$ cat src/rtl/bf_pkg.sv
// Shared definitions for the Brainfuck core: opcodes, FSM states, error codes
// and tape write operations.
package bf_pkg;

    localparam logic [3:0] OP_INC   = 4'h0;
    localparam logic [3:0] OP_DEC   = 4'h1;
    localparam logic [3:0] OP_RIGHT = 4'h2;
    localparam logic [3:0] OP_LEFT  = 4'h3;
    localparam logic [3:0] OP_OPEN  = 4'h4;
    localparam logic [3:0] OP_CLOSE = 4'h5;
    localparam logic [3:0] OP_OUT   = 4'h6;
    localparam logic [3:0] OP_IN    = 4'h7;
    localparam logic [3:0] OP_HALT  = 4'hF;

    localparam logic [1:0] ERR_NONE  = 2'd0;
    localparam logic [1:0] ERR_OPEN  = 2'd1;
    localparam logic [1:0] ERR_CLOSE = 2'd2;
    localparam logic [1:0] ERR_NEST  = 2'd3;

    typedef enum logic [3:0] {
        ST_IDLE     = 4'd0,
        ST_FETCH    = 4'd1,
        ST_EXEC     = 4'd2,
        ST_SCAN_F   = 4'd3,
        ST_SCAN_B   = 4'd4,
        ST_WAIT_IN  = 4'd5,
        ST_WAIT_OUT = 4'd6,
        ST_HALT     = 4'd7,
        ST_ERROR    = 4'd8
    } bf_state_e;

    typedef enum logic [1:0] {
        TAPE_NONE = 2'd0,
        TAPE_INC  = 2'd1,
        TAPE_DEC  = 2'd2,
        TAPE_LOAD = 2'd3
    } tape_op_e;

    function automatic logic is_busy(input bf_state_e s);
        return !((s == ST_IDLE) || (s == ST_HALT) || (s == ST_ERROR));
    endfunction

endpackage

$ cat src/rtl/bf_tape.sv
// Data tape: register array with synchronous clear, combinational read at dp.
// Macro BF_SATURATE_EN makes '+'/'-' saturate instead of wrapping.
module bf_tape
    import bf_pkg::*;
#(
    parameter int DATA_W     = 8,
    parameter int TAPE_DEPTH = 256,
    parameter int DP_W       = 8
) (
    input  logic              clock,
    input  logic              reset,
    input  logic [DP_W-1:0]   dp,
    input  tape_op_e          op,
    input  logic [DATA_W-1:0] wr_data,
    output logic [DATA_W-1:0] rd_data
);

    logic [DATA_W-1:0] cells_r [TAPE_DEPTH];
    logic [DATA_W-1:0] next_s;

    assign rd_data = cells_r[dp];

    // New value of the addressed cell for the requested operation
    always_comb begin
        next_s = rd_data;
        case (op)
            TAPE_INC: begin
`ifdef BF_SATURATE_EN
                if (rd_data == {DATA_W{1'b1}}) next_s = rd_data;
                else                           next_s = rd_data + DATA_W'(1);
`else
                next_s = rd_data + DATA_W'(1);
`endif
            end
            TAPE_DEC: begin
`ifdef BF_SATURATE_EN
                if (rd_data == {DATA_W{1'b0}}) next_s = rd_data;
                else                           next_s = rd_data - DATA_W'(1);
`else
                next_s = rd_data - DATA_W'(1);
`endif
            end
            TAPE_LOAD: next_s = wr_data;
            default:   next_s = rd_data;
        endcase
    end

    // Cell storage with synchronous active-low clear
    always_ff @(posedge clock) begin
        if (!reset) begin
            for (int i = 0; i < TAPE_DEPTH; i++) cells_r[i] <= {DATA_W{1'b0}};
        end else if (op != TAPE_NONE) begin
            cells_r[dp] <= next_s;
        end
    end

endmodule

$ cat src/rtl/bf_core_p.sv
// Sequenced Brainfuck execution core: opcode fetch from external program
// memory, bracket matching by nesting-counter scan. Optional macro: BF_SATURATE_EN.
module bf_core_p
    import bf_pkg::*;
#(
    parameter int DATA_W     = 8,
    parameter int TAPE_DEPTH = 256,
    parameter int PC_W       = 16,
    parameter int NEST_W     = 8
) (
    input  logic              clock,
    input  logic              reset,
    input  logic              start,
    output logic [PC_W-1:0]   pm_addr,
    input  logic [3:0]        pm_data,
    input  logic [DATA_W-1:0] in_data,
    input  logic              in_valid,
    output logic              in_ready,
    output logic [DATA_W-1:0] out_data,
    output logic              out_valid,
    input  logic              out_ready,
    output logic              busy,
    output logic              halted,
    output logic [1:0]        error
);

    localparam int DP_W = $clog2(TAPE_DEPTH);

    bf_state_e         state_r, state_nxt_s;
    logic [PC_W-1:0]   pc_r, pc_nxt_s;
    logic [DP_W-1:0]   dp_r, dp_nxt_s;
    logic [NEST_W-1:0] nest_r, nest_nxt_s;
    logic              phase_r, phase_nxt_s;
    logic [1:0]        err_r, err_nxt_s;
    logic              out_valid_r, out_valid_nxt_s;
    logic [DATA_W-1:0] out_data_r, out_data_nxt_s;
    logic              in_ready_r, in_ready_nxt_s;
    logic              halted_r, halted_nxt_s;
    logic              busy_r, busy_nxt_s;
    tape_op_e          tape_op_s;
    logic [DATA_W-1:0] cell_s;
    logic              adv_s, step_s;
    logic              pc_last_s, pc_first_s, cell_zero_s, nest_full_s;

    bf_tape #(.DATA_W(DATA_W), .TAPE_DEPTH(TAPE_DEPTH), .DP_W(DP_W)) u_tape (
        .clock   (clock),
        .reset   (reset),
        .dp      (dp_r),
        .op      (tape_op_s),
        .wr_data (in_data),
        .rd_data (cell_s)
    );

    assign pc_last_s   = (pc_r == {PC_W{1'b1}});
    assign pc_first_s  = (pc_r == {PC_W{1'b0}});
    assign cell_zero_s = (cell_s == {DATA_W{1'b0}});
    assign nest_full_s = &nest_r;

    // pc is the registered fetch address; memory data returns during EXEC / scan decode
    assign pm_addr   = pc_r;
    assign in_ready  = in_ready_r;
    assign out_data  = out_data_r;
    assign out_valid = out_valid_r;
    assign busy      = busy_r;
    assign halted    = halted_r;
    assign error     = err_r;

    // State and datapath registers
    always_ff @(posedge clock) begin
        if (!reset) begin
            state_r     <= ST_IDLE;
            pc_r        <= PC_W'(0);
            dp_r        <= DP_W'(0);
            nest_r      <= NEST_W'(0);
            phase_r     <= 1'b0;
            err_r       <= ERR_NONE;
            out_valid_r <= 1'b0;
            out_data_r  <= DATA_W'(0);
            in_ready_r  <= 1'b0;
            halted_r    <= 1'b0;
            busy_r      <= 1'b0;
        end else begin
            state_r     <= state_nxt_s;
            pc_r        <= pc_nxt_s;
            dp_r        <= dp_nxt_s;
            nest_r      <= nest_nxt_s;
            phase_r     <= phase_nxt_s;
            err_r       <= err_nxt_s;
            out_valid_r <= out_valid_nxt_s;
            out_data_r  <= out_data_nxt_s;
            in_ready_r  <= in_ready_nxt_s;
            halted_r    <= halted_nxt_s;
            busy_r      <= busy_nxt_s;
        end
    end

    // Next-state logic: decode, scan stepping, pc/dp/nest updates and error detection
    always_comb begin
        state_nxt_s = state_r;
        pc_nxt_s    = pc_r;
        dp_nxt_s    = dp_r;
        nest_nxt_s  = nest_r;
        phase_nxt_s = 1'b0;
        err_nxt_s   = err_r;
        tape_op_s   = TAPE_NONE;
        adv_s       = 1'b0;
        step_s      = 1'b0;
        case (state_r)
            ST_IDLE: begin
                if (start) begin
                    state_nxt_s = ST_FETCH;
                    pc_nxt_s    = PC_W'(0);
                end else begin
                    state_nxt_s = ST_IDLE;
                end
            end
            ST_FETCH: state_nxt_s = ST_EXEC;
            ST_EXEC: begin
                case (pm_data)
                    OP_INC:   begin tape_op_s = TAPE_INC; adv_s = 1'b1; end
                    OP_DEC:   begin tape_op_s = TAPE_DEC; adv_s = 1'b1; end
                    OP_RIGHT: begin dp_nxt_s = dp_r + DP_W'(1); adv_s = 1'b1; end
                    OP_LEFT:  begin dp_nxt_s = dp_r - DP_W'(1); adv_s = 1'b1; end
                    OP_OPEN: begin
                        if (!cell_zero_s) begin
                            adv_s = 1'b1;
                        end else if (pc_last_s) begin
                            state_nxt_s = ST_ERROR;
                            err_nxt_s   = ERR_OPEN;
                        end else begin
                            nest_nxt_s  = NEST_W'(1);
                            pc_nxt_s    = pc_r + PC_W'(1);
                            state_nxt_s = ST_SCAN_F;
                        end
                    end
                    OP_CLOSE: begin
                        if (cell_zero_s) begin
                            adv_s = 1'b1;
                        end else if (pc_first_s) begin
                            state_nxt_s = ST_ERROR;
                            err_nxt_s   = ERR_CLOSE;
                        end else begin
                            nest_nxt_s  = NEST_W'(1);
                            pc_nxt_s    = pc_r - PC_W'(1);
                            state_nxt_s = ST_SCAN_B;
                        end
                    end
                    OP_OUT:  state_nxt_s = ST_WAIT_OUT;
                    OP_IN:   state_nxt_s = ST_WAIT_IN;
                    OP_HALT: state_nxt_s = ST_HALT;
                    default: adv_s = 1'b1;
                endcase
            end
            ST_SCAN_F, ST_SCAN_B: begin
                if (!phase_r) begin
                    phase_nxt_s = 1'b1;
                end else begin
                    // "same" bracket deepens nesting, the opposite one closes a level
                    case (pm_data)
                        OP_OPEN, OP_CLOSE: begin
                            if ((pm_data == OP_OPEN) == (state_r == ST_SCAN_F)) begin
                                if (nest_full_s) begin
                                    state_nxt_s = ST_ERROR;
                                    err_nxt_s   = ERR_NEST;
                                end else begin
                                    nest_nxt_s = nest_r + NEST_W'(1);
                                    step_s     = 1'b1;
                                end
                            end else if (nest_r == NEST_W'(1)) begin
                                nest_nxt_s = NEST_W'(0);
                                adv_s      = 1'b1;
                            end else begin
                                nest_nxt_s = nest_r - NEST_W'(1);
                                step_s     = 1'b1;
                            end
                        end
                        OP_HALT: begin
                            if (state_r == ST_SCAN_F) begin
                                state_nxt_s = ST_ERROR;
                                err_nxt_s   = ERR_OPEN;
                            end else begin
                                step_s = 1'b1;
                            end
                        end
                        default: step_s = 1'b1;
                    endcase
                end
            end
            ST_WAIT_OUT: begin
                if (out_valid_r && out_ready) adv_s = 1'b1;
                else                          adv_s = 1'b0;
            end
            ST_WAIT_IN: begin
                if (in_valid && in_ready_r) begin
                    tape_op_s = TAPE_LOAD;
                    adv_s     = 1'b1;
                end else begin
                    adv_s = 1'b0;
                end
            end
            ST_HALT:  state_nxt_s = ST_HALT;
            ST_ERROR: state_nxt_s = ST_ERROR;
            default:  state_nxt_s = ST_IDLE;
        endcase

        if (adv_s) begin
            if (pc_last_s) begin
                state_nxt_s = ST_ERROR;
                err_nxt_s   = ERR_OPEN;
            end else begin
                pc_nxt_s    = pc_r + PC_W'(1);
                state_nxt_s = ST_FETCH;
            end
        end else if (step_s) begin
            if (state_r == ST_SCAN_F) begin
                if (pc_last_s) begin
                    state_nxt_s = ST_ERROR;
                    err_nxt_s   = ERR_OPEN;
                end else begin
                    pc_nxt_s = pc_r + PC_W'(1);
                end
            end else begin
                if (pc_first_s) begin
                    state_nxt_s = ST_ERROR;
                    err_nxt_s   = ERR_CLOSE;
                end else begin
                    pc_nxt_s = pc_r - PC_W'(1);
                end
            end
        end else begin
            pc_nxt_s = pc_nxt_s;
        end
    end

    // Next values of the registered handshake and status outputs
    always_comb begin
        out_valid_nxt_s = out_valid_r;
        out_data_nxt_s  = out_data_r;
        in_ready_nxt_s  = in_ready_r;
        halted_nxt_s    = halted_r;
        busy_nxt_s      = is_busy(state_nxt_s);
        case (state_r)
            ST_EXEC: begin
                if (pm_data == OP_OUT) begin
                    out_valid_nxt_s = 1'b1;
                    out_data_nxt_s  = cell_s;
                end else if (pm_data == OP_IN) begin
                    in_ready_nxt_s = 1'b1;
                end else if (pm_data == OP_HALT) begin
                    halted_nxt_s = 1'b1;
                end else begin
                    halted_nxt_s = halted_r;
                end
            end
            ST_WAIT_OUT: begin
                if (out_ready) out_valid_nxt_s = 1'b0;
                else           out_valid_nxt_s = out_valid_r;
            end
            ST_WAIT_IN: begin
                if (in_valid) in_ready_nxt_s = 1'b0;
                else          in_ready_nxt_s = in_ready_r;
            end
            default: halted_nxt_s = halted_r;
        endcase
    end

endmodule

$ cat config.mk
export PLATFORM = asap7
export DESIGN_NAME = bf_core_p
export DESIGN_NICKNAME = d
export VERILOG_FILES = /design/src/rtl/bf_pkg.sv /design/src/rtl/bf_tape.sv /design/src/rtl/bf_core_p.sv
export SDC_FILE = /design/constraint.sdc
export NUM_CORES = 2
export LEC_CHECK = 0
export BUFFER_PORTS_ARGS = -buffer_cell BUFx2_ASAP7_75t_R
export CAP_MARGIN = 10
export CORE_MARGIN = 1.5
export CORE_UTILIZATION = 45
export CORNER = BC
export CTS_CLUSTER_DIAMETER = 50
export DETAILED_ROUTE_END_ITERATION = 10
export GPL_ROUTABILITY_DRIVEN = 1
export PLACE_DENSITY_LB_ADDON = 0.08
export SYNTH_ARGS = -nofsm -noshare
export SYNTH_HDL_FRONTEND = slang
export SYNTH_SLANG_ARGS = --single-unit
$ cat constraint.sdc
# times in ps, capacitances in fF
create_clock -name clock -period 550 [get_ports clock]
set_clock_uncertainty 20 [all_clocks]
set_input_delay 0 -clock clock [delete_from_list [all_inputs] [get_ports clock]]
set_output_delay 0 -clock clock [all_outputs]
set_load 0.5 [all_outputs]
After elaboration in Yosys (flattened, before gate mapping):

Memories as Yosys holds them, arrays and structs flattened. A register that Yosys moved wholly into a read port is not among the register bits.
Cells that the tools add are included.

* reduce and logical (&&, ||, !) cells: 28
* shift operators: 0
* magnitude comparators: 0
* add/subtract/negate cells: 8
* multiplexer cells: 96
* equality and inequality tests: 37
* divide/modulo/power cells: 0
* $mul: 0
* bitwise logic cells: 2

Operator list (count)
* $mux 16: 10
* $mux 8: 13
* $pmux 16 s2: 2
* $mux 4: 14
* $pmux 8 s2: 3
* $eq 4x3->1 const B: 9
* $mux 2: 14
* $pmux 4 s7: 1
* $mux 1: 26
* $add 8x1->8 const B: 3
* $pmux 8 s3: 1
* $sub 8x1->8 const B: 3
* $pmux 2 s2: 5
* $pmux 4 s5: 1
* $add 16x1->16 const B: 1
* $eq 16x16->1 const B: 1
* $eq 4x2->1 const B: 4
* $logic_not 16->1: 1
* $sub 16x1->16 const B: 1
* $ne 3x3->1 const B: 5
* $eq 4x4->1 const B: 3
* $logic_not 4->1: 3
* $ne 2x2->1 const B: 6
* $reduce_bool 2->1: 5
* other kinds (24): 36

* logic and storage cells: 183
* input bits: 17
* latch bits: 0
* ROM bits: 0
* bits in registers: 51
* RAM bits: 2048
* memories kept: 1

Memories
* u_tape.cells_r: depth 256, bits a word 8, rd ports 1, clocked after memory_dff 1, write ports 256, line bf_tape.sv:18 `logic [DATA_W-1:0] cells_r [TAPE_DEPTH];`

Depth between registers and ports, before layout:

* word-level depth: 14
* gate-level depth with buffers: 25
* gate-level depth less buffers: 18

Cells and area by module:

Synthesis repeated with hierarchy kept, for this count alone.

* cell total of the unflattened synthesis: 13211
* area total of the unflattened synthesis: 1527.313 µm²

Modules (own cells, without submodules)
* bf_tape: area an instance 1458.831 µm², cells each 12604, instances 1, sequential area each 597.197 µm²
* bf_core_p: area an instance 68.482 µm², cells each 607, instances 1, sequential area each 14.872 µm²

Least setup slack after synthesis:

OpenSTA, ideal clock, no wires.

* kind: reg2reg
* start point: register (tool-made name)
* end point: memory u_tape.cells_r[195][6]
* setup slack: 17.1 ps
* arrival: 504.5 ps
* period minus slack after synthesis: 532.9 ps
* required time: 521.7 ps
* cell stages (with the launch flop): 25
* cell sequence: DFFHQNx1 > BUFx6f > BUFx6f > BUFx4f > BUFx3 > NAND2x1 > OA211x2 > OA21x2 > OA221x2 > OA33x2 > OA31x2 > AND2x2 > INVx1 > FAx1 > FAx1 > INVx1 > AOI22x1 > FAx1 > XOR2x2 > AND3x1 > INVx1 > OA211x2 > BUFx2 > BUFx2 > AO21x1

RTL lines (line)
* end, declared: bf_tape.sv:18

==> flow_summary_export.csv <==
group,metric,value,unit
status,status,"complete, but fails checks",
status,violations,"slew limit, setup timing",
final_layout,diodes,0,
synth,synth_seq_cells,2107,
synth,ys_seq_area_share,39.90,%
worst_setup_path,cp_cell_sequence,"BUFx6f > BUFx6f > BUFx12f > BUFx12f > BUFx12f > NAND2x1 > OA211x2 > OA21x2 > OA33x2 > AO211x2 > OA211x2 > NAND2x2 > FAx1 > FAx1 > INVx1 > AOI22x1 > FAx1 > XOR2x2 > OR2x2 > AO21x1 > OA211x2 > BUFx6f > BUFx12f > AO21x1",
floorplanning,die_width,61.50,µm
final_layout,nets,13250,
synth,synth.distinct_cells,42,
synth,netlist_instances,13200,
final_layout,multi_input_area,756.3,µm²
synth,ys_top_cells_by_area,"DFFHQNx1 40%, AO21x1 14%, AND3x1 12%",
sta,maxSlewViolCount,168,
power_and_ir_drop,max-vdd-ir-drop,4828,µV
flow_run,cap_viol_max_count,0,
final_layout,final_util,48.34,%
drt,drt_wl_total,46310,µm
global_route,grt_pass1_wl,64970,µm
global_route,grtUsageTotal,13.92,%
floorplanning,io_pins,47,
drt,dr.pass1.iters,5,
power_and_ir_drop,cellLeakagePower,1.248,µW
synth,yosysWarnings,1,
clock_tree,cts.path.max_buffers,4,
global_route,use_m2,33.99,%
sta,rsz0062_at_grt,"yes",
synth,syn_nets,13220,
sta,max_freq,1638,MHz
place,place_hpwl,31150,µm
global_route,first_global_vias,101300,
clock_tree,tritoncts,"done",
clock_tree,worstSkewPairLatency,108,ps
final_layout,final_cell_mix,"2472 x AO21x1, 2174 x AND3x1, 2124 x INVx1",
hold_path,hp-class,"in -> reg",
sta,tightestPinTransition,525.3,ps
worst_setup_path,max_stage_delay,54,ps
drt,first_iter_violations,3640,
sta,hold_violations,0,
synth,yosys.area.top_type,"DFFHQNx1",
sta,timing.setup.tns,-40140,ps
worst_setup_path,crit_arrival,685,ps
floorplanning,rows,216,
worst_setup_path,cp_max_fo,21,
clock_tree,cts_buffers,117,
drt,detail-route-antenna-nets,0,
global_route,grt-ovfl-total,0,
floorplanning,die_area,3782,µm²
worst_setup_path,slowest_stage,"DFFHQNx3",
floorplanning,coreArea,3411,µm²
synth,synthFlopType,"DFFHQNx1",
place,place_congestion,0.6118,
synth,async_flop_share,0,%
worst_setup_path,critical_path_class,"reg -> reg",
sta,min_period,610.6,ps
place,io_buffer_count,46,
final_layout,final_common_cell,"AO21x1",
final_layout,drive_gt1_share,19.44,%
worst_setup_path,path_common_cell,"BUFx12f",
sta,setup_viol,1515,
sta,relSlewSlack,-64.17,%
worst_setup_path,r2r_slack,-61,ps
drt,wl_per_cell,3.316,µm
global_route,grt_util_m4,3.337,%
synth,synthesis.area,1540,µm²
sta,fin_crit_sh,111.0,%
final_layout,syn2layout_area_growth,7.063,%
clock_tree,h-tree-depth,3,
final_layout,num-fill-cells,17310,
floorplanning,die_height,61.50,µm
drt,drc,0,
clock_tree,clk_pin_slew_worst_paths,17,ps
synth,synth_top_area_share,39.90,%
worst_setup_path,end_kind,"flip-flop",
floorplanning,start_util,45.15,%
drt,vias,120900,
worst_setup_path,cp.required,624,ps
synth,syn_avg_cell_area,0.1167,µm²
sta,final.setup.worst_slack,-60.60,ps
drt,vias_per_cell,8.654,
worst_setup_path,worstSetupStartpointType,"flip-flop",
global_route,grt_max_degree,145,
clock_tree,clock_sinks,2107,
power_and_ir_drop,finalPower,12680,µW
power_and_ir_drop,power_density,7689,nW/µm²
clock_tree,cts-root-buf,"BUFx16f",
final_layout,regArea,614.5,µm²
global_route,gr-usage-m3,28.67,%
global_route,grt-busiest-layer,"M2",
## per-layer routing
metal / wire, µm / vias to the layer above / share of wire (%)
M1: - / 44320 / -
M2: 17880 / 67850 / 39
M3: 22590 / 8179 / 49
M4: 5071 / 522 / 11
M5: 761 / 10 / 1.6
M6: 6 / 0 / 0.013
M7: 0 / - / 0
## metrics by stage
stage | hold slack (ps) | instances | instance area (µm²) | setup WS (ps)
2_1_floorplan | 6.236 | 13200 | 1540 | 17.14
3_3_place_gp | 13.69 | 13560 | 1561 | -51.71
3_5_place_dp | 14.61 | 13560 | 1561 | -49.58
4_1_cts | 0.9357 | 13910 | 1638 | -42.59
5_1_grt | 20.22 | 13970 | 1649 | -62.80
6_report | 25.88 | 13970 | 1649 | -60.60
## cells by family after synthesis
kind of cell,count (synthesis),synth area share (%)
fa+ha+maj,7,0.09279
flops,2107,39.90
buf+inv,3149,11.01
simple gates,3992,22.81
compound gates,3919,25.95
xor+xnor,22,0.2301
## flip-flops by register name, summed over array words and instances (netlist names), named ones only
signal,cells
busy,1
dp_r,8
error,2
halted,1
in_ready,1
nest_r,8
out_data,8
out_valid,1
phase_r,1
pm_addr,16
state_r,4
u_tape.cells_r,2048
## power by group
group	switching, µW	internal [µW]
logic	840	503
registers	11.3	5780
clock network	2230	3310
## synth_stat cells (all sizes together) (18+ instances only)
library cell	instances
AND2	243
DFFHQN	2107
XNOR2	19
OA33	30
AO32	46
OR3	47
OA31	18
AO221	158
OAI21	63
INV	2129
NAND2	936
OA21	289
OA221	50
OR2	90
AOI211	55
NOR2	402
OR4	72
BUF	1020
AND3	2174
OA211	671
AO21	2474
## cell type report
type | count | area share, %
Clock buffer | 176 | 3.665
Timing Repair Buffer | 930 | 6.149
Inverter | 2129 | 5.658
Sequential cell | 2107 | 37.28
Clock inverter | 36 | 0.2255
Multi-Input combinational cell | 7940 | 45.88
Tap cell | 650 | 1.150
## worst max-delay path: cells and delay by family, from the launching register on
family | cells | cell delay (ps)
xor gates and xnor gates | 1 | 25
buffers and inverters | 8 | 142
AOI/OAI and AO/OA | 9 | 222
and+or+nand+nor | 3 | 37
adders and majority gates | 3 | 59
DFF | 1 | 54
## path summary, 6_finish.rpt
| path | endpoint | depth (start not counted) | startpoint |
|---|---|---|---|
| min reg2reg | phase_r$_SDFF_PN0_ | 1 | phase_r$_SDFF_PN0_ |
| max reg2reg | u_tape.cells_r[135][6]$_SDFFCE_PN0P_ | 24 | flip-flop |
| max | u_tape.cells_r[135][6]$_SDFFCE_PN0P_ | 24 | flip-flop |
| min | in_ready$_SDFFE_PN0P_ | 13 | in_valid |
## repair_timing
item / in CTS / in global routing
resized for setup: 48 / 93
cloned: 3 / 15
endpoints found under the hold margin: 2107 / 0
pin swaps: 6 / 70
setup buffers: 1 / 43
hold buffers: 140 / 0
endpoints found under the setup margin: 1410 / 1710
Power figures use the tool's default switching activity.
